Note: the PDK is modified. The flow below ran on ASAP7 with modified .lib files, in which the cells' delays, pin capacitances and power were randomly rescaled. The results are therefore not those of the original ASAP7. The other PDK files (.lef, .gds, wire RC) are unchanged.

$ cat src/rtl/vcpu_memdump.sv
// Bus-mastering readback engine: reads a byte range from vcpu_mem and streams
// each byte with its address over valid/ready, keeping a running 8-bit checksum.
module vcpu_memdump (
  input  logic        clk,
  input  logic        reset,
  input  logic        start,
  input  logic [15:0] startAddress,
  input  logic [15:0] length,
  output logic        busy,
  output logic        memReq,
  input  logic        memGrant,
  output logic        memClk,
  output logic        memWE,
  output logic [15:0] memAddress,
  output logic [7:0]  memData,
  input  logic [7:0]  memQ,
  output logic        outValid,
  input  logic        outReady,
  output logic [7:0]  outData,
  output logic [15:0] outAddress,
  output logic        done,
  output logic [7:0]  checksum
);

  typedef enum logic [2:0] {
    S_IDLE,
    S_REQ,
    S_SETUP,
    S_STROBE,
    S_SEND,
    S_DONE
  } state_t;

  state_t      r_state;
  state_t      w_next;
  logic [15:0] r_addr;
  logic [15:0] r_remain;
  logic [15:0] r_outAddress;
  logic [7:0]  r_outData;
  logic [7:0]  r_checksum;
  logic        r_memClk;
  logic        w_accept;
  logic        w_capture;
  logic        w_handshake;

  always_comb begin
    w_next      = r_state;
    w_accept    = 1'b0;
    w_capture   = 1'b0;
    w_handshake = 1'b0;
    case (r_state)
      S_IDLE: begin
        if (start) begin
          w_accept = 1'b1;
          w_next   = (length == '0) ? S_DONE : S_REQ;
        end
      end
      S_REQ: begin
        if (memGrant) w_next = S_SETUP;
      end
      S_SETUP: begin
        w_next = memGrant ? S_STROBE : S_REQ;
      end
      S_STROBE: begin
        // losing the grant here discards the read; the address is retried
        if (!memGrant) begin
          w_next = S_REQ;
        end else begin
          w_capture = 1'b1;
          w_next    = S_SEND;
        end
      end
      S_SEND: begin
        if (outReady) begin
          w_handshake = 1'b1;
          w_next      = (r_remain == 16'd1) ? S_DONE : S_SETUP;
        end
      end
      S_DONE: begin
        w_next = S_IDLE;
      end
      default: begin
        w_next = S_IDLE;
      end
    endcase
  end

  always_ff @(posedge clk) begin
    if (reset) begin
      r_state      <= S_IDLE;
      r_addr       <= '0;
      r_remain     <= '0;
      r_outAddress <= '0;
      r_outData    <= '0;
      r_checksum   <= '0;
      r_memClk     <= 1'b0;
    end else begin
      r_state  <= w_next;
      // strobe is registered so it is high for exactly the STROBE cycle
      r_memClk <= (w_next == S_STROBE);
      if (w_accept) begin
        r_addr     <= startAddress;
        r_remain   <= length;
        r_checksum <= '0;
      end
      if (w_capture) begin
        r_outData    <= memQ;
        r_outAddress <= r_addr;
        r_checksum   <= r_checksum + memQ;
      end
      if (w_handshake) begin
        r_addr   <= r_addr + 16'd1;
        r_remain <= r_remain - 16'd1;
      end
    end
  end

  assign busy       = (r_state != S_IDLE);
  assign memReq     = (r_state == S_REQ) || (r_state == S_SETUP) ||
                      (r_state == S_STROBE) || (r_state == S_SEND);
  assign memClk     = r_memClk;
  assign memWE      = 1'b0;
  assign memAddress = r_addr;
  assign memData    = '0;
  assign outValid   = (r_state == S_SEND);
  assign outData    = r_outData;
  assign outAddress = r_outAddress;
  assign done       = (r_state == S_DONE);
  assign checksum   = r_checksum;

endmodule
$ cat config.mk
export PLATFORM = asap7
export DESIGN_NAME = vcpu_memdump
export DESIGN_NICKNAME = d
export VERILOG_FILES = /design/src/rtl/vcpu_memdump.sv
export SDC_FILE = /design/constraint.sdc
export NUM_CORES = 1
export LEC_CHECK = 0
export BC_NLDM_LIB_FILES = /design/modified/asap7sc7p5t_AO_RVT_FF_nldm_211120.lib /design/modified/asap7sc7p5t_INVBUF_RVT_FF_nldm_220122.lib /design/modified/asap7sc7p5t_OA_RVT_FF_nldm_211120.lib /design/modified/asap7sc7p5t_SIMPLE_RVT_FF_nldm_211120.lib /design/modified/asap7sc7p5t_SEQ_RVT_FF_nldm_220123.lib
export BUFFER_PORTS_ARGS = -buffer_cell BUFx2_ASAP7_75t_R
export CAP_MARGIN = 30
export CELL_PAD_IN_SITES_DETAIL_PLACEMENT = 0
export CELL_PAD_IN_SITES_GLOBAL_PLACEMENT = 1
export CORE_UTILIZATION = 38
export CORNER = BC
export CTS_CLUSTER_SIZE = 14
export DETAILED_ROUTE_END_ITERATION = 8
export PLACE_DENSITY = 0.89
export SYNTH_ARGS = -nofsm -noshare
export SYNTH_HDL_FRONTEND = slang
export SYNTH_SLANG_ARGS = --single-unit
$ cat constraint.sdc
# times in ps, capacitances in fF
create_clock -name clk -period 250 [get_ports clk]
set_clock_uncertainty 20 [all_clocks]
set_input_delay 12.5 -clock clk [delete_from_list [all_inputs] [get_ports clk]]
set_output_delay 12.5 -clock clk [all_outputs]
set_load 10 [all_outputs]
$ cat asap7_excerpts/config.mk
# From asap7/config.mk (excerpt)
# The design's config.mk overrides what is set with ?=.
export DONT_USE_CELLS          = *x1p*_ASAP7* *xp*_ASAP7*
export DONT_USE_CELLS          += SDF* ICG*
export MIN_ROUTING_LAYER       ?= M2
export MIN_CLK_ROUTING_LAYER   ?= M4
export MAX_ROUTING_LAYER       ?= M7
$ cat asap7_excerpts/tech.lef
# From asap7/lef/asap7_tech_1x_201209.lef (excerpt)
LAYER M1
  TYPE ROUTING ;
  DIRECTION VERTICAL ;
  PITCH 0.036 ;
  WIDTH 0.018 ;
END M1
LAYER M2
  TYPE ROUTING ;
  DIRECTION HORIZONTAL ;
  WIDTH 0.018 ;
  PITCH 0.045 0.036 ;
END M2
LAYER M3
  TYPE ROUTING ;
  DIRECTION VERTICAL ;
  PITCH 0.036 ;
  WIDTH 0.018 ;
END M3
LAYER M4
  TYPE ROUTING ;
  DIRECTION HORIZONTAL ;
  PITCH 0.048 ;
  WIDTH 0.024 ;
END M4
LAYER M5
  TYPE ROUTING ;
  DIRECTION VERTICAL ;
  PITCH 0.048 ;
  WIDTH 0.024 ;
END M5
LAYER M6
  TYPE ROUTING ;
  DIRECTION HORIZONTAL ;
  PITCH 0.064 ;
  WIDTH 0.032 ;
END M6
LAYER M7
  TYPE ROUTING ;
  DIRECTION VERTICAL ;
  PITCH 0.064 ;
  WIDTH 0.032 ;
  TYPE ROUTING ;
  DIRECTION VERTICAL ;
END M7
# From asap7/lef/asap7sc7p5t_28_R_1x_220121a.lef (excerpt)
SITE asap7sc7p5t
  CLASS CORE ;
  SIZE 0.054 BY 0.270 ;
END asap7sc7p5t
$ cat asap7_excerpts/setRC.tcl
# From asap7/setRC.tcl (excerpt)
# Resistance in kohm and capacitance in fF, per um of wire. Final timing uses extracted values instead.
set_layer_rc -layer M2 -resistance 4.62311E-02 -capacitance 1.84542E-01
set_layer_rc -layer M3 -resistance 3.63251E-02 -capacitance 1.53955E-01
set_layer_rc -layer M4 -resistance 2.03083E-02 -capacitance 1.89434E-01
set_layer_rc -layer M5 -resistance 1.93005E-02 -capacitance 1.71593E-01
set_layer_rc -layer M6 -resistance 1.18619E-02 -capacitance 1.76146E-01
set_layer_rc -layer M7 -resistance 1.25311E-02 -capacitance 1.47030E-01
set_wire_rc -signal -resistance 3.23151E-02 -capacitance 1.73323E-01
set_wire_rc -clock -resistance 5.13971E-02 -capacitance 1.44549E-01
$ cat asap7_excerpts/modified/cells.lib
/* modified .lib (not the original values) */
/* Excerpt of the modified library that the flow read. Cells: for some kinds of gate, the type with
   the most instances after synthesis of run 1. It also covers part of the worst setup path after
   synthesis of run 1. Some of that path's arcs have their delay table, with only the index points
   near the path's slews and loads. Of an arc's conditions, only those that set its delay on the
   path are kept. The other tables are samples, cut to their first index points. Units and nominal
   conditions, the same in each file, are given once. Other cells, attributes and tables are
   omitted. */
/* /design/modified/asap7sc7p5t_AO_RVT_FF_nldm_211120.lib (modified) */
library (asap7sc7p5t_AO_RVT_FF_nldm_211120) {
  delay_model : table_lookup;
  capacitive_load_unit (1,ff);
  leakage_power_unit : "1pW";
  time_unit : "1ps";
  voltage_unit : "1V";
  nom_voltage : 0.77;
  lu_table_template (delay_template_7x7_x1) {
    variable_1 : input_net_transition;
    variable_2 : total_output_net_capacitance;
  }
  cell (AO21x1_ASAP7_75t_R) {
    area : 0.08748;
    leakage_power () {
      value : 173.052;
    }
    pin (Y) {
      direction : output;
      function : "(A1 * A2) + (B)";
    }
    pin (A1) {
      direction : input;
      capacitance : 0.452606;
    }
    pin (A2) {
      direction : input;
      capacitance : 0.462946;
    }
    pin (B) {
      direction : input;
      capacitance : 0.463158;
    }
  }
  cell (AO221x1_ASAP7_75t_R) {
    area : 0.1458;
    pin (Y) {
      direction : output;
      function : "(A1 * A2) + (B1 * B2) + (C)";
      timing () {
        related_pin : "B2";
        timing_sense : positive_unate;
        timing_type : combinational;
        when : "(A1 * !A2 * B1 * !C)";
        cell_fall (delay_template_7x7_x1) {
          index_1 ("5, 10, 20");
          index_2 ("0.72, 1.44, 2.88");
          values ( \
            "22.5315, 25.4878, 30.3808", \
            "23.923, 26.8829, 31.7831", \
            "27.3089, 30.2528, 35.1358" \
          );
        }
      }
    }
    pin (A1) {
      direction : input;
      capacitance : 0.382811;
    }
    pin (A2) {
      direction : input;
      capacitance : 0.357855;
    }
    pin (B1) {
      direction : input;
      capacitance : 0.416418;
    }
    pin (B2) {
      direction : input;
      capacitance : 0.392438;
    }
    pin (C) {
      direction : input;
      capacitance : 0.390121;
    }
  }
}
/* /design/modified/asap7sc7p5t_INVBUF_RVT_FF_nldm_220122.lib (modified) */
library (asap7sc7p5t_INVBUF_RVT_FF_nldm_211120) {
  lu_table_template (delay_template_7x7_x1) {
    variable_1 : input_net_transition;
    variable_2 : total_output_net_capacitance;
  }
  cell (BUFx2_ASAP7_75t_R) {
    area : 0.0729;
    leakage_power () {
      value : 135.687;
    }
    pin (Y) {
      direction : output;
      function : "A";
      timing () {
        related_pin : "A";
        timing_sense : positive_unate;
        timing_type : combinational;
        cell_rise (delay_template_7x7_x1) {
          index_1 ("5, 10");
          index_2 ("1.44, 2.88");
          values ( \
            "11.4214, 13.4798", \
            "12.7938, 14.8469" \
          );
        }
      }
    }
    pin (A) {
      direction : input;
      capacitance : 0.530879;
    }
  }
  cell (INVx1_ASAP7_75t_R) {
    area : 0.04374;
    leakage_power () {
      value : 68.494;
    }
    pin (Y) {
      direction : output;
      function : "!A";
      timing () {
        related_pin : "A";
        timing_sense : negative_unate;
        timing_type : combinational;
        cell_fall (delay_template_7x7_x1) {
          index_1 ("20, 40, 80");
          index_2 ("0.72, 1.44, 2.88, 5.76, 11.52");
          values ( \
            "8.11113, 11.0746, 15.6512, 23.1616, 37.5346", \
            "10.1926, 14.1882, 20.3768, 29.7024, 44.5885", \
            "12.6506, 18.0122, 26.1829, 38.8333, 57.8081" \
          );
        }
      }
    }
    pin (A) {
      direction : input;
      capacitance : 0.560647;
    }
  }
}
/* /design/modified/asap7sc7p5t_OA_RVT_FF_nldm_211120.lib (modified) */
library (asap7sc7p5t_OA_RVT_FF_nldm_211120) {
  lu_table_template (delay_template_7x7_x1) {
    variable_1 : input_net_transition;
    variable_2 : total_output_net_capacitance;
  }
  power_lut_template (power_template_7x7_x1) {
    variable_1 : input_transition_time;
    variable_2 : total_output_net_capacitance;
  }
  cell (OA211x2_ASAP7_75t_R) {
    area : 0.11664;
    leakage_power () {
      value : 120.857;
    }
    pin (Y) {
      direction : output;
      function : "(A1 * B * C) + (A2 * B * C)";
      timing () {
        related_pin : "A1";
        timing_sense : positive_unate;
        timing_type : combinational;
        cell_rise (delay_template_7x7_x1) {
          index_1 ("5, 10, 20");
          index_2 ("1.44, 2.88");
          values ( \
            "20.5205, 23.5781", \
            "22.0254, 24.9815", \
            "24.9228, 27.9507" \
          );
        }
      }
      internal_power () {
        related_pin : "C";
        when : "(!A1 * A2 * B)";
        rise_power (power_template_7x7_x1) {
          index_1 ("5, 10, 20");
          index_2 ("1.44, 2.88, 5.76");
          values ( \
            "0.14996, 0.15388, 0.159914", \
            "0.148569, 0.152357, 0.158443", \
            "0.146843, 0.150043, 0.151909" \
          );
        }
      }
    }
    pin (A1) {
      direction : input;
      capacitance : 0.589871;
    }
    pin (A2) {
      direction : input;
      capacitance : 0.621757;
    }
    pin (B) {
      direction : input;
      capacitance : 0.476349;
    }
    pin (C) {
      direction : input;
      capacitance : 0.487514;
    }
  }
}
/* /design/modified/asap7sc7p5t_SIMPLE_RVT_FF_nldm_211120.lib (modified) */
library (asap7sc7p5t_SIMPLE_RVT_FF_nldm_250407) {
  lu_table_template (delay_template_7x7) {
    variable_1 : input_net_transition;
    variable_2 : total_output_net_capacitance;
  }
  power_lut_template (power_template_7x7) {
    variable_1 : input_transition_time;
    variable_2 : total_output_net_capacitance;
  }
  cell (AND2x2_ASAP7_75t_R) {
    area : 0.08748;
    cell_leakage_power : 113.323;
    leakage_power () {
      value : 113.323;
    }
    pin (Y) {
      direction : output;
      function : "(A * B)";
      timing () {
        related_pin : "A";
        timing_sense : positive_unate;
        timing_type : combinational;
        cell_fall (delay_template_7x7) {
          index_1 ("20, 40, 80");
          index_2 ("1.44, 2.88, 5.76");
          values ( \
            "26.3549, 29.3572, 34.4696", \
            "33.3585, 36.4933, 41.717", \
            "43.2782, 46.6746, 52.1022" \
          );
        }
      }
    }
    pin (A) {
      direction : input;
      capacitance : 0.559872;
    }
    pin (B) {
      direction : input;
      capacitance : 0.571241;
    }
  }
  cell (MAJx2_ASAP7_75t_R) {
    area : 0.13122;
    cell_leakage_power : 177.393;
    leakage_power () {
      value : 177.393;
    }
    pin (Y) {
      direction : output;
      function : "(A * B) + (A * C) + (B * C)";
      timing () {
        related_pin : "C";
        timing_sense : positive_unate;
        timing_type : combinational;
        when : "(!A * B)";
        cell_fall (delay_template_7x7) {
          index_1 ("10, 20, 40");
          index_2 ("1.44, 2.88, 5.76");
          values ( \
            "19.1661, 21.5055, 25.3712", \
            "21.4131, 23.7475, 27.6154", \
            "25.0379, 27.4345, 31.372" \
          );
        }
      }
    }
    pin (A) {
      direction : input;
      capacitance : 0.567677;
    }
    pin (B) {
      direction : input;
      capacitance : 1.0756;
    }
    pin (C) {
      direction : input;
      capacitance : 0.926272;
    }
  }
  cell (NAND2x1_ASAP7_75t_R) {
    area : 0.08748;
    cell_leakage_power : 116.106;
    leakage_power () {
      value : 116.106;
    }
    pin (Y) {
      direction : output;
      function : "(!A) + (!B)";
      timing () {
        related_pin : "A";
        timing_sense : negative_unate;
        timing_type : combinational;
        cell_rise (delay_template_7x7) {
          index_1 ("10, 20");
          index_2 ("1.44, 2.88");
          values ( \
            "9.69697, 13.0278", \
            "12.4873, 15.9494" \
          );
        }
      }
      internal_power () {
        related_pin : "B";
        rise_power (power_template_7x7) {
          index_1 ("5, 10");
          index_2 ("0.72, 1.44, 2.88");
          values ( \
            "0.199424, 0.218035, 0.235063", \
            "0.181886, 0.198033, 0.216814" \
          );
        }
      }
    }
    pin (A) {
      direction : input;
      capacitance : 0.884764;
    }
    pin (B) {
      direction : input;
      capacitance : 0.886051;
    }
  }
  cell (NOR2x1_ASAP7_75t_R) {
    area : 0.08748;
    cell_leakage_power : 75.2316;
    leakage_power () {
      value : 75.2316;
    }
    pin (Y) {
      direction : output;
      function : "(!A * !B)";
      timing () {
        related_pin : "A";
        timing_sense : negative_unate;
        timing_type : combinational;
        cell_rise (delay_template_7x7) {
          index_1 ("5, 10, 20");
          index_2 ("0.72, 1.44");
          values ( \
            "9.06105, 11.5838", \
            "10.6886, 13.2919", \
            "12.7854, 15.8892" \
          );
        }
      }
    }
    pin (A) {
      direction : input;
      capacitance : 0.871552;
    }
    pin (B) {
      direction : input;
      capacitance : 0.883352;
    }
  }
  cell (OR3x1_ASAP7_75t_R) {
    area : 0.08748;
    pin (Y) {
      direction : output;
      function : "(A) + (B) + (C)";
      timing () {
        related_pin : "B";
        timing_sense : positive_unate;
        timing_type : combinational;
        cell_rise (delay_template_7x7) {
          index_1 ("5, 10, 20, 40");
          index_2 ("0.72, 1.44");
          values ( \
            "9.73245, 11.6675", \
            "11.0999, 13.037", \
            "13.1006, 15.0744", \
            "15.6662, 17.6342" \
          );
        }
      }
    }
    pin (A) {
      direction : input;
      capacitance : 0.673306;
    }
    pin (B) {
      direction : input;
      capacitance : 0.631583;
    }
    pin (C) {
      direction : input;
      capacitance : 0.665656;
    }
  }
  cell (OR4x1_ASAP7_75t_R) {
    area : 0.10206;
    cell_leakage_power : 99.7035;
    leakage_power () {
      value : 99.7035;
    }
    pin (Y) {
      direction : output;
      function : "(A) + (B) + (C) + (D)";
    }
    pin (A) {
      direction : input;
      capacitance : 0.676638;
    }
    pin (B) {
      direction : input;
      capacitance : 0.632054;
    }
    pin (C) {
      direction : input;
      capacitance : 0.630704;
    }
    pin (D) {
      direction : input;
      capacitance : 0.649356;
    }
  }
  cell (TIELOx1_ASAP7_75t_R) {
    area : 0.04374;
    cell_leakage_power : 1.72956;
    leakage_power () {
      value : 1.72956;
    }
    pin (L) {
      direction : output;
      function : "0";
    }
  }
  cell (XNOR2x2_ASAP7_75t_R) {
    area : 0.16038;
    cell_leakage_power : 327.254;
    leakage_power () {
      value : 327.254;
    }
    pin (Y) {
      direction : output;
      function : "(A * B) + (!A * !B)";
      timing () {
        related_pin : "A";
        timing_sense : non_unate;
        timing_type : combinational;
        cell_rise (delay_template_7x7) {
          index_1 ("5, 10, 20");
          index_2 ("1.44, 2.88, 5.76");
          values ( \
            "19.4912, 21.6225, 25.4491", \
            "20.5773, 22.7137, 26.5364", \
            "22.4781, 24.6118, 28.4444" \
          );
        }
      }
    }
    pin (A) {
      direction : input;
      capacitance : 1.00648;
    }
    pin (B) {
      direction : input;
      capacitance : 0.943336;
    }
  }
}
/* /design/modified/asap7sc7p5t_SEQ_RVT_FF_nldm_220123.lib (modified) */
library (asap7sc7p5t_SEQ_RVT_FF_nldm_220123) {
  lu_table_template (delay_template_7x7) {
    variable_1 : input_net_transition;
    variable_2 : total_output_net_capacitance;
  }
  power_lut_template (passive_power_template_7x1) {
    variable_1 : input_transition_time;
  }
  cell (DFFHQNx1_ASAP7_75t_R) {
    area : 0.2916;
    leakage_power () {
      value : 307.424;
    }
    pin (QN) {
      direction : output;
      function : "IQN";
      timing () {
        related_pin : "CLK";
        timing_sense : non_unate;
        timing_type : rising_edge;
        cell_rise (delay_template_7x7) {
          index_1 ("5, 10");
          index_2 ("1.44, 2.88, 5.76");
          values ( \
            "50.4372, 57.8447, 70.2433", \
            "52.5222, 59.9382, 72.3646" \
          );
        }
      }
    }
    pin (CLK) {
      direction : input;
      capacitance : 0.438488;
      internal_power () {
        when : "(!D * !QN)";
        fall_power (passive_power_template_7x1) {
          index_1 ("5, 10");
          values ( \
            "0.481759, 0.47787" \
          );
        }
      }
    }
    pin (D) {
      direction : input;
      capacitance : 0.521934;
    }
    ff (IQN,IQNN) {
      clocked_on : "CLK";
      next_state : "!D";
    }
  }
}
# results with the modified .lib
# ---- Word-level counts from Yosys, hierarchy flattened
# Index checks and enable logic that the tools add are counted.
dict set report totals {
  wordCells 45
  output_inout_bits 62
  regBits 68
}
dict set report classes {
  n_eq_ne 7
  n_reduce_logical 8
  addsub 3
  n_mux 20
}
# op count
set ops {}
lappend ops {{two-way mux 16 bit} 4}
lappend ops {{two-way mux 3 bit} 6}
lappend ops {{adder 16 x 1 -> 16 bit (second input constant)} 1}
lappend ops {{equality test 16 x 1 -> 1 bit (second input constant)} 1}
lappend ops {{logical NOT 16 bit} 1}
lappend ops {{two-way mux 8 bit} 2}
lappend ops {{subtractor 16 x 1 -> 16 bit (second input constant)} 1}
lappend ops {{case mux 3 bit (5 select lines)} 1}
lappend ops {{equality test 3 x 2 -> 1 bit (second input constant)} 3}
lappend ops {{adder 8 bit} 1}
lappend ops {{equality test 3 bit (second input constant)} 2}
lappend ops {{two-way mux 1 bit} 6}
lappend ops {{nonzero test 2 bit} 2}
lappend ops {{equality test 3 x 1 -> 1 bit (second input constant)} 1}
lappend ops {{logical NOT 3 bit} 1}
lappend ops {{logical OR 1 bit} 3}
lappend ops {{nonzero test 3 bit} 1}
lappend ops {{two-way mux 2 bit} 1}

# ---- Depth between registers and ports, before layout
# Gate-level depths: netlist of run 1.
dict set report logic_depth {
  depth_word 5
  mapped_depth 9
  depth_no_buf 9
}

# ---- Worst setup path before layout of run 1
# OpenSTA, ideal clock, no wires.
dict set report synth_timing {
  path_kind {flip-flop to flip-flop}
  startpoint {reg r_checksum[0] (netlist: checksum[0])}
  endpoint {reg r_checksum[6] (netlist: checksum[6])}
  n_path_buf 0
  t_arrival_ps 253.0
  period_less_slack_ps 293.3
  slack_ps -43.3
  setup_ps 20.3
  path_stages_with_launch 10
  path_cell_list {DFFHQNx1 INVx1 AND2x2 FAx1 INVx1 MAJx2 AO221x1 NAND2x1 AND4x1 OR3x1}
}
dict set report synth_between {
  elab_chain_cells 2
}
# element line
set synth_rtl {}
lappend synth_rtl {{from (decl)} 40} ;# logic [7:0] r_checksum;
lappend synth_rtl {{from (signal assigned)} 109} ;# r_checksum <= r_checksum + memQ;
lappend synth_rtl {{adder 8 bit} 109}
lappend synth_rtl {{two-way mux 8 bit} 106} ;# if (w_capture) begin
# Every way passes these cells.
# A chain may end at the register's enable or synchronous reset.

# ---- Worst setup path after layout of run 1
dict set report layout_timing {
  startpoint {reg r_state[0]}
  endpoint {reg r_remain[11]}
}
dict set report layout_between {
  elab_chain_cells 3
  elab_cells_between_ends 6
  classes_between {eq/ne: 1; mux: 3; reduce/logical: 2}
}
# element line
set layout_rtl {}
lappend layout_rtl {{from (decl)} 34} ;# state_t r_state;
lappend layout_rtl {{from (signal assigned)} 98} ;# r_state <= w_next;
lappend layout_rtl {{equality test 3 bit or logical NOT 3 bit (tied branches)} 51} ;# case (r_state)
lappend layout_rtl {{two-way mux 1 bit} 51}
lappend layout_rtl {{two-way mux 16 bit or nonzero test 2 bit (tied branches)} --}
lappend layout_rtl {{to (signal assigned)} 103} ;# r_remain <= length;
lappend layout_rtl {{to (signal assigned)} 113} ;# r_remain <= r_remain - 16'd1;
lappend layout_rtl {{to (decl)} 37} ;# logic [15:0] r_remain;
# Parallel ways exist; a longest one is shown, timed or not.

# ---- Use of the excerpt's cells after synthesis of run 1
# lib_cell count area_um2
set synth_cell_usage {}
lappend synth_cell_usage {INVx1 76 3.324}
lappend synth_cell_usage {DFFHQNx1 68 19.829}
lappend synth_cell_usage {NAND2x1 43 3.762}
lappend synth_cell_usage {OA211x2 40 4.666}
lappend synth_cell_usage {BUFx2 36 2.624}
lappend synth_cell_usage {AO21x1 18 1.575}
lappend synth_cell_usage {AND2x2 17 1.487}
lappend synth_cell_usage {NOR2x1 16 1.400}
lappend synth_cell_usage {OR4x1 13 1.327}
lappend synth_cell_usage {OR3x1 13 1.137}
lappend synth_cell_usage {XNOR2x2 7 1.123}
lappend synth_cell_usage {AO221x1 7 1.021}
lappend synth_cell_usage {MAJx2 5 0.656}
lappend synth_cell_usage {TIELOx1 1 0.044}
lappend synth_cell_usage {{other types (28)} 109 13.035}
lappend synth_cell_usage {{all cells} 469 57.008}

# ---- Worst setup path after synthesis of run 1, arc by arc
# OpenSTA, ideal clock, no wires.
dict set report synth_launch {
  path_kind {flip-flop to flip-flop}
  launch_clk_at_ps 0.0
}
# lib_cell pins edges in_slew_ps load_cap_fF arc_delay_ps t_out_ps
set synth_arcs {}
lappend synth_arcs {DFFHQNx1 CLK->QN rise->rise 0.0 1.86 50.5 50.5}
lappend synth_arcs {INVx1 A->Y rise->fall 27.0 11.01 38.7 89.2}
lappend synth_arcs {AND2x2 A->Y fall->fall 61.7 1.42 38.7 127.9}
lappend synth_arcs {FAx1 CI->CON fall->rise 12.1 1.57 18.5 146.4}
lappend synth_arcs {INVx1 A->Y rise->fall 42.0 0.93 11.5 157.9}
lappend synth_arcs {MAJx2 C->Y fall->fall 14.6 1.32 20.0 177.9}
lappend synth_arcs {AO221x1 B2->Y fall->fall 9.5 0.86 24.3 202.2}
lappend synth_arcs {NAND2x1 A->Y fall->rise 11.7 1.47 10.2 212.5}
lappend synth_arcs {AND4x1 D->Y rise->rise 12.5 0.62 29.3 241.7}
lappend synth_arcs {OR3x1 B->Y rise->rise 13.5 0.52 11.3 253.0}
dict set report synth_capture {
  t_arrival_ps 253.0
  required_ps 209.7
  slack_ps -43.3
}

# results with the modified .lib
==> flow_metrics.tcl, run 1 <==
set metrics [dict create \
    fin_crit_ps 247.0 \
    place_area_sq_um 68.73 \
    grt_pass1_wl_um 2316 \
    clockPowerShare 0.311 \
    rows 45 \
    holdWs_ps 2.239 \
    start_kind "flop" \
    status "finished clean" \
    cts-root-buf "BUFx4" \
    rsz0062_at_grt "yes" \
    end_kind "flop" \
    stdcell_count 815 \
    power.internal_w 0.0005350 \
    drv_slew 0 \
    die_w_um 14.25 \
    ant_nets 0 \
    area_delta_synth_final_pct 39.64 \
    powerDensity_mw_per_mm2 10540 \
    yosysMostFrequentCell "INVx1" \
    period_share 0.9881 \
    setup_ws_ps 2.976 \
    dp_slack_ps 0.7929 \
    ys_warn_count 1 \
    fin_setup_tns_ps 0 \
    initial_utilization 0.3845 \
    placed_cells 674 \
    setup_viol 0 \
    drcViolationCount 0 \
    synthDominantCellAreaShare 0.3478 \
    m3_length_um 683 \
    die_area_sq_um 203.0 \
    numCtsBuffers 9 \
    first_pass_iters 4 \
    irDropWorstVdd_mv 2.527 \
    cts_max_path_buffers 2 \
    async_flop_share 0 \
    max_cap_violations 0 \
    wirelength_um 1449 \
    ys_ff_latch 68 \
    netlist_area_sq_um 57.01 \
    vias_per_cell 6.475 \
    wl_m4_um 170 \
    pwr-share-seq 0.361 \
    io_buffers 97 \
    worstPathRequired_ps 266 \
    stdcell_area_sq_um 79.61 \
    gp_congestion 0.5650 \
    grt_pass1_vias 5120 \
    swShare 0.3622 \
    nNetsFinal 767 \
    io_pins 107 \
    slew_headroom 0.7945 \
    wire_per_inst_um 1.778 \
    ys_top_cells_by_count "76 x INVx1, 68 x DFFHQNx1, 43 x NAND2x1, 40 x OA211x2, 36 x BUFx2" \
    critical_path.max_fanout 11 \
    rrSetupSlack_ps 3 \
    p_sw_w 0.0003039 \
    critPathKind "reg -> reg" \
    cts.sinks 68 \
    ys_seq_area_frac 0.3478 \
    clk_pin_slew_ps 14 \
    die-height_um 14.25 \
    synth_area_per_cell_sq_um 0.1216 \
    grt_use_total 0.08960 \
    place_hpwl_um 1051 \
    drtIter0Drc 114 \
    drive_gt1_frac 0.5572 \
    ys.flop_type "DFFHQNx1" \
    cp.arrival_ps 263 \
    final_hold_viol_count 0 \
    diodes 0 \
    drt-m2-wl_um 532 \
    grt_max_degree 46 \
    netlist_instances 469 \
    tightest_slew_ps 65.75 \
    p_leak_nw 86.53 \
    synth.distinct_cells 42 \
    vias 5277 \
    clk_latency_ps 41 \
    hp-class "in -> reg" \
    h-tree-depth 3 \
    coreArea_sq_um 148.3 \
    cts_tree "done" \
    yosysTopAreaCell "DFFHQNx1" \
    combPwrFrac 0.327 \
    fmax_mhz 4048 \
    gr-total-overflow 0 \
    synth_area_leaders "DFFHQNx1 35%, OA211x2 8.2%, NAND2x1 6.6%, INVx1 5.8%, OA21x2 4.7%" \
]
worst paths after layout:
kind                     start      endpoint  depth (start not counted)
setup / recovery    r_state[0]  r_remain[11]                         10
hold / removal         memQ[4]    outData[4]                          5
setup reg to reg    r_state[0]  r_remain[11]                         10
hold reg to reg   r_remain[15]  r_remain[15]                          2
layout make-up:
class	instances	area (sq um)
fill	749	68.67
clock buffer	14	1.545
tap	90	2.624
inverter	77	3.441
clock inverter	1	0.07290
tie	9	0.3937
timing repair buffer	271	20.63
multi-input combinational	285	31.07
sequential	68	19.83
state kept, by name, indices dropped and copies added (netlist names):
name	cells
outData	8
r_remain	16
memClk	1
r_state	3
memAddress	16
checksum	8
outAddress	16
metrics by stage:
stage,power [W],util
2_1_floorplan,0.0004806,-
3_3_place_gp,0.0005430,0.4635
3_5_place_dp,0.0005455,0.4635
4_1_cts,0.0008392,0.5349
5_1_grt,0.0008665,0.5369
6_report,0.0008389,0.5369
repair_timing:
| action | CTS | global route |
|---|---|---|
| hold buffers | 123 | 1 |
| endpoints found under the setup margin | 0 | 10 |
| hold endpoints to repair | 52 | 1 |
| setup buffers | 0 | 2 |
| gates resized for setup | 0 | 2 |
metal layers:
layer  vias up  part of all wire  GRT usage
M1        2107                 -          -
M2        2750              0.37     0.2002
M3         352              0.47     0.1768
M4          68              0.12    0.02376
M5           0             0.044    0.03643
M6           0                 0          0
M7           -                 0          0
cells in the final DEF (no fill, tap or decap), types with 3 or more instances in the layout:
master    count
OA21x2       26
MAJx2         5
NOR2x1       16
NAND2x1      43
OA211x2      40
AOI21x1      10
INVx2         3
OR3x1        13
XNOR2x2       7
BUFx2       224
XOR2x2        3
TIELOx1       9
AND4x1        8
OR5x1         4
AO221x1       7
AOI22x1       4
AND3x1        8
OAI21x1       4
NAND3x1       3
AO21x1       18
AND5x1        3
AO32x1        7
AND2x2       15
BUFx3        47
OR2x2         4
INVx1        73
AOI211x1      5
DFFHQNx1     68
AND2x4        3
OR4x1        13
AO22x1        3
BUFx4         9
logic make-up after synthesis:
logic type | after synthesis | share of synthesized area
AO/OA/AOI/OAI | 129 | 0.2627
XOR/XNOR | 10 | 0.02813
AND/OR/NAND/NOR | 140 | 0.2366
buffers and inverters | 115 | 0.1090
other | 1 | 0.0007673
flip-flops | 68 | 0.3478
adder cells (fa/ha/maj) | 6 | 0.01509
power by group through the flow:
stage	logic (W)	clock network, W	registers (W)
2_1_floorplan	0.000167	0	0.000314
3_3_place_gp	0.000232	0	0.000311
3_5_place_dp	0.000234	0	0.000311
4_1_cts	0.000273	0.000263	0.000303
5_1_grt	0.000287	0.000276	0.000304
6_report	0.000275	0.000261	0.000303
critical path: stages, from the launching register on:
cell	delay, ps
DFFHQNx1	57
BUFx3	17
NAND2x1	7
OR3x1	26
BUFx3	21
NAND2x1	16
BUFx3	17
OA21x2	18
AO22x1	19
AOI21x1	8
BUFx2	14
No activity file was read; power rests on OpenSTA's default activity.
==> run 2: changes to the inputs <==
- ABC_AREA: not set -> 1
- CORE_UTILIZATION: 38 -> 39
- HOLD_SLACK_MARGIN: not set -> 8.0
- PLACE_DENSITY: 0.89 -> 0.9
- SKIP_LAST_GASP: not set -> 1
# results with the modified .lib
==> run 2 against run 1 <==
  * Synthesized cell count up 30%
  * Global-route usage down 0.53 points
  * Utilization up 0.99 points
  * Sequential power up 1%
  * Combinational power up 24%
  * Total power up 13%
  * Critical path depth up 2
  * Non-clock buffer count up 40
  * Largest cell class unchanged
==> flow_metrics.tcl, run 2 <==
set metrics [dict create \
    final_hold_viol_count 0 \
    nNetsFinal 952 \
    netlist_instances 610 \
    gp_congestion 0.5368 \
    rsz0062_at_grt "no" \
    die_area_sq_um 231.4 \
    stdcell_area_sq_um 93.37 \
    status "finished clean" \
    first_pass_iters 2 \
    numCtsBuffers 9 \
    grt_pass1_vias 5692 \
    ant_nets 0 \
    end_kind "flop" \
    tightest_slew_ps 91.83 \
    fin_util 0.5468 \
    cts_max_path_buffers 2 \
    ys_ff_latch 68 \
    vias 5923 \
    critical_path.max_fanout 20 \
    clk_pin_slew_ps 14 \
    place_area_sq_um 77.38 \
    h-tree-depth 3 \
    io_buffers 97 \
    irDropWorstVdd_mv 3.147 \
    ys_warn_count 1 \
    hp-class "in -> reg" \
    ys_seq_area_frac 0.2913 \
    initial_utilization 0.3987 \
    yosysTopAreaCell "DFFHQNx1" \
    area_delta_synth_final_pct 37.16 \
    period_share 0.9544 \
    grt_pass1_wl_um 2524 \
    cp_cell_sequence "NAND2x2 -> NOR2x2 -> NAND2x2 -> INVx5 -> OAI21x1 -> OAI22x1 -> BUFx2 -> NAND2x1 -> BUFx2 -> NAND2x1 -> BUFx2 -> INVx1" \
    yosysMostFrequentCell "INVx1" \
    gr-total-overflow 0 \
    cp_common_cell "BUFx2" \
    clk_latency_ps 41 \
    diodes 0 \
    drv_slew 0 \
    fmax_mhz 4191 \
    drtIter0Drc 107 \
    cp.arrival_ps 250 \
    place_hpwl_um 1100 \
    synth.distinct_cells 31 \
    slowest_stage "DFFHQNx1" \
    fin_setup_tns_ps 0 \
    rows 48 \
    ys.flop_type "DFFHQNx1" \
    netlist_area_sq_um 68.07 \
    slowest_delay_ps 63 \
    setup_viol 0 \
    powerDensity_mw_per_mm2 10170 \
    drcViolationCount 0 \
    cts_tree "done" \
    slew_headroom 0.7130 \
    fin_crit_ps 238.6 \
    max_cap_violations 0 \
    cts-root-buf "BUFx4" \
    placed_cells 799 \
    grt_use_total 0.08431 \
    cts.sinks 68 \
    wirelength_um 1561 \
    p_leak_nw 99.51 \
    layout_common_cells "288 x BUFx2, 121 x INVx1, 116 x NAND2x1" \
    async_flop_share 0 \
    holdWs_ps 9.756 \
    layout_commonest_cell "BUFx2" \
    io_pins 107 \
    stdcell_count 1007 \
    cp_num_buf_inv 5 \
    wire_per_inst_um 1.550 \
    synth_area_leaders "DFFHQNx1 29%, NAND2x1 15%, OA21x2 9.3%, INVx1 7.8%, AOI21x1 7.2%" \
    synth_area_per_cell_sq_um 0.1116 \
    coreArea_sq_um 170.8 \
    synthDominantCellAreaShare 0.2913 \
    ys_top_cells_by_count "121 x INVx1, 116 x NAND2x1, 68 x DFFHQNx1, 62 x OA21x2, 42 x AOI21x1" \
    die-height_um 15.21 \
    vias_per_cell 5.882 \
    drive_gt1_frac 0.4654 \
    die_w_um 15.21 \
    grt_max_degree 28 \
    critPathKind "reg -> reg" \
    start_kind "flop" \
    worstPathRequired_ps 262 \
    cp_top_family "flip-flops" \
]
-- run 2: cell type report --
cell class              instances  area, sq um
clock inverters                 4       0.3353
flip-flops and latches         68        19.83
clock buffers                  12        1.618
inverters                     130        5.890
repair buffers                311        23.18
fillers                       936        77.39
tie cells                       9       0.3937
multi-input cells             377        39.32
well taps                      96        2.799
-- run 2: worst min-delay path, delay by kind of cell --
kind / cells / cell delay [ps]
compound gates: 2 / 14
buf+inv: 4 / 42
simple gates: 1 / 17
-- run 2: stage by stage --
stage,power [W],setup slack (ps)
after floorplan,0.0005379,5.213
after global placement,0.0005896,19.55
after detailed placement,0.0005906,16.45
after CTS,0.0009428,5.010
after global routing,0.0009835,3.507
final,0.0009497,11.41
-- run 2: worst paths after layout --
kind	slack, ps	cells past startpoint	endpoint	start
worst max register to register	11	12	r_remain[10]	r_state[1]
worst min-delay path	10	7	r_remain[15]	length[15]
worst max-delay path	11	12	r_remain[10]	r_state[1]
worst min register to register	37	2	outAddress[0]	outAddress[0]
-- run 2: cells by family (layout without fill, tap and decap cells) --
kind of cell | count (synthesis) | count (layout) | share of synthesized area
xor gates and xnor gates | 9 | 9 | 0.02120
AOI/OAI and AO/OA | 165 | 165 | 0.2634
other | 1 | 9 | 0.0006425
and+or+nand+nor | 202 | 202 | 0.2898
buffers and inverters | 164 | 457 | 0.1306
DFF | 68 | 68 | 0.2913
adders and majority gates | 1 | 1 | 0.002999
-- run 2: timing repair --
item                                    in CTS  in global routing
endpoints found under the setup margin       0                  8
setup buffers                                0                  1
endpoints found under the hold margin       52                 22
hold buffers                               166                 25
resized for setup                            0                  2
-- run 2: layer usage --
metal,wire (um),vias up,GRT usage,share of wire
M1,-,2475,-,-
M2,622,3075,0.1948,0.40
M3,730,314,0.1665,0.47
M4,159,59,0.02697,0.10
M5,49,0,0.02181,0.031
M6,0,0,0,0
M7,0,-,0,0
-- run 2: report_power, final --
group | switching, W | internal (W) | total (W)
clock network | 0.000145 | 0.000156 | 0.000301
logic | 0.000206 | 0.000136 | 0.000342
registers | 0.0000178 | 0.000289 | 0.000307
total | 0.000368 | 0.000581 | 0.000950
==> run 3: changes to the inputs <==
- CORE_UTILIZATION: 39 -> 30
- PLACE_DENSITY: 0.9 -> 0.75
- TNS_END_PERCENT: not set -> 10
# results with the modified .lib
==> run 3 against run 2 <==
  * Sequential cell count unchanged
  * Highest routed layer unchanged
  * Critical path depth is 2 lower
  * Clock power up 8.0%
  * Largest cell class unchanged
  * Sequential share of layout area fell by 0.13 points
  * Design area increased by 0.59%
==> flow_metrics.tcl, run 3 (synthesis gave the netlist of run 2 again) <==
set metrics [dict create \
    vias 5891 \
    finalPower_w 0.0009723 \
    cts_tree "done" \
    area_delta_synth_final_pct 37.97 \
    drive_gt1_frac 0.4660 \
    p_leak_nw 99.71 \
    place_hpwl_um 1180 \
    fin_crit_ps 245.6 \
    grt_max_degree 35 \
    grt_pass1_wl_um 2627 \
    tightest_slew_ps 74.83 \
    hp-class "in -> reg" \
    wire_per_inst_um 1.628 \
    worstPathRequired_ps 268 \
    vias_per_cell 5.764 \
    die-height_um 17.06 \
    diodes 0 \
    irDropWorstVdd_mv 2.465 \
    initial_utilization 0.3054 \
    cp_num_buf_inv 4 \
    first_pass_iters 3 \
    drtIter0Drc 54 \
    numCtsBuffers 9 \
    critical_path.max_fanout 20 \
    slowest_stage "DFFHQNx1" \
    cts-root-buf "BUFx4" \
    status "finished clean" \
    coreArea_sq_um 222.9 \
    io_buffers 97 \
    clk_latency_ps 42 \
    nNetsFinal 953 \
    rsz0062_at_grt "yes" \
    fmax_mhz 4072 \
    grt_use_total 0.07105 \
    cp.arrival_ps 263 \
    cts.sinks 68 \
    ant_nets 0 \
    layout_commonest_cell "BUFx2" \
    max_cap_violations 0 \
    cp_cell_sequence "NAND2x2 -> NOR2x2 -> NAND2x2 -> INVx6 -> BUFx3 -> AOI21x1 -> BUFx2 -> AO21x1 -> AOI21x1 -> BUFx2" \
    layout_common_cells "291 x BUFx2, 121 x INVx1, 116 x NAND2x1" \
    slew_headroom 0.7662 \
    final_hold_viol_count 0 \
    period_share 0.9824 \
    rows 55 \
    drcViolationCount 0 \
    die_w_um 17.06 \
    clk_pin_slew_ps 17 \
    wirelength_um 1664 \
    end_kind "flop" \
    setup_viol 0 \
    dp_slack_ps 14.06 \
    cts_max_path_buffers 2 \
    start_kind "flop" \
    drv_slew 0 \
    gr-total-overflow 0 \
    critPathKind "reg -> reg" \
    io_pins 107 \
    cp_top_family "buffers and inverters" \
    powerDensity_mw_per_mm2 10350 \
    die_area_sq_um 291.1 \
    grt_pass1_vias 5720 \
    gp_congestion 0.5386 \
    h-tree-depth 3 \
    rrSetupSlack_ps 4 \
    slowest_delay_ps 64 \
    setup_ws_ps 4.402 \
]
run 3: cell count changes in the layout (fill, tap and decap cells not counted), sizes merged:
cell	before	now
INV	134	133
BUF	323	325
run 3: path summary, 6_finish.rpt:
| path | end | startpoint | depth (start not counted) |
|---|---|---|---|
| setup / recovery | r_remain[4] | r_state[1] | 10 |
| hold / removal | memAddress[6] | reset | 6 |
| setup reg to reg | r_remain[4] | r_state[1] | 10 |
| hold reg to reg | outAddress[5] | outAddress[5] | 2 |
run 3: layer usage:
| metal | global-route usage | up-vias | wire (um) |
|---|---|---|---|
| M6 | 0 | 0 | 0 |
| M5 | 0.02341 | 0 | 70 |
| M3 | 0.1446 | 237 | 790 |
| M4 | 0.02000 | 68 | 121 |
| M7 | 0 | - | 0 |
| M2 | 0.1572 | 3109 | 681 |
| M1 | - | 2477 | - |
run 3: cell type report:
type / instances / area [sq um]
flip-flops and latches: 68 / 19.83
well taps: 110 / 3.208
multi-input cells: 377 / 39.32
tie cells: 9 / 0.3937
fillers: 1222 / 129.0
clock inverters: 3 / 0.2916
clock buffers: 13 / 1.793
repair buffers: 312 / 23.20
inverters: 130 / 5.890
run 3: timing repair:
item	4_1_cts	5_1_grt
hold buffers	166	28
setup buffers	0	1
hold endpoints to repair	52	24
resized for setup	0	3
setup endpoints to repair	0	10
run 3: worst min-delay path, stage by stage:
cell,delay [ps]
BUFx2,9
BUFx2,10
BUFx2,11
BUFx2,10
BUFx3,19
AOI21x1,10
run 3: metrics by stage:
step | hold slack [ps] | utilization | TNS, ps | instance area (sq um) | cells
4_1_cts | -19.83 | 0.4115 | 0 | 91.74 | 993
6_report | 8.544 | 0.4213 | 0 | 93.92 | 1022
2_1_floorplan | -7.437 | - | 0 | 68.42 | 618
3_3_place_gp | 4.506 | 0.3479 | 0 | 77.55 | 811
3_5_place_dp | 4.468 | 0.3479 | 0 | 77.55 | 811
5_1_grt | 8.934 | 0.4213 | -3.893 | 93.92 | 1022
run 3: power breakdown:
part	internal, W	total, W	switching, W	leakage [nW]
combinational	0.000135	0.000340	0.000205	74.2
clock	0.000171	0.000325	0.000153	2.85
sequential	0.000289	0.000308	0.0000191	22.7
total	0.000595	0.000972	0.000377	99.7
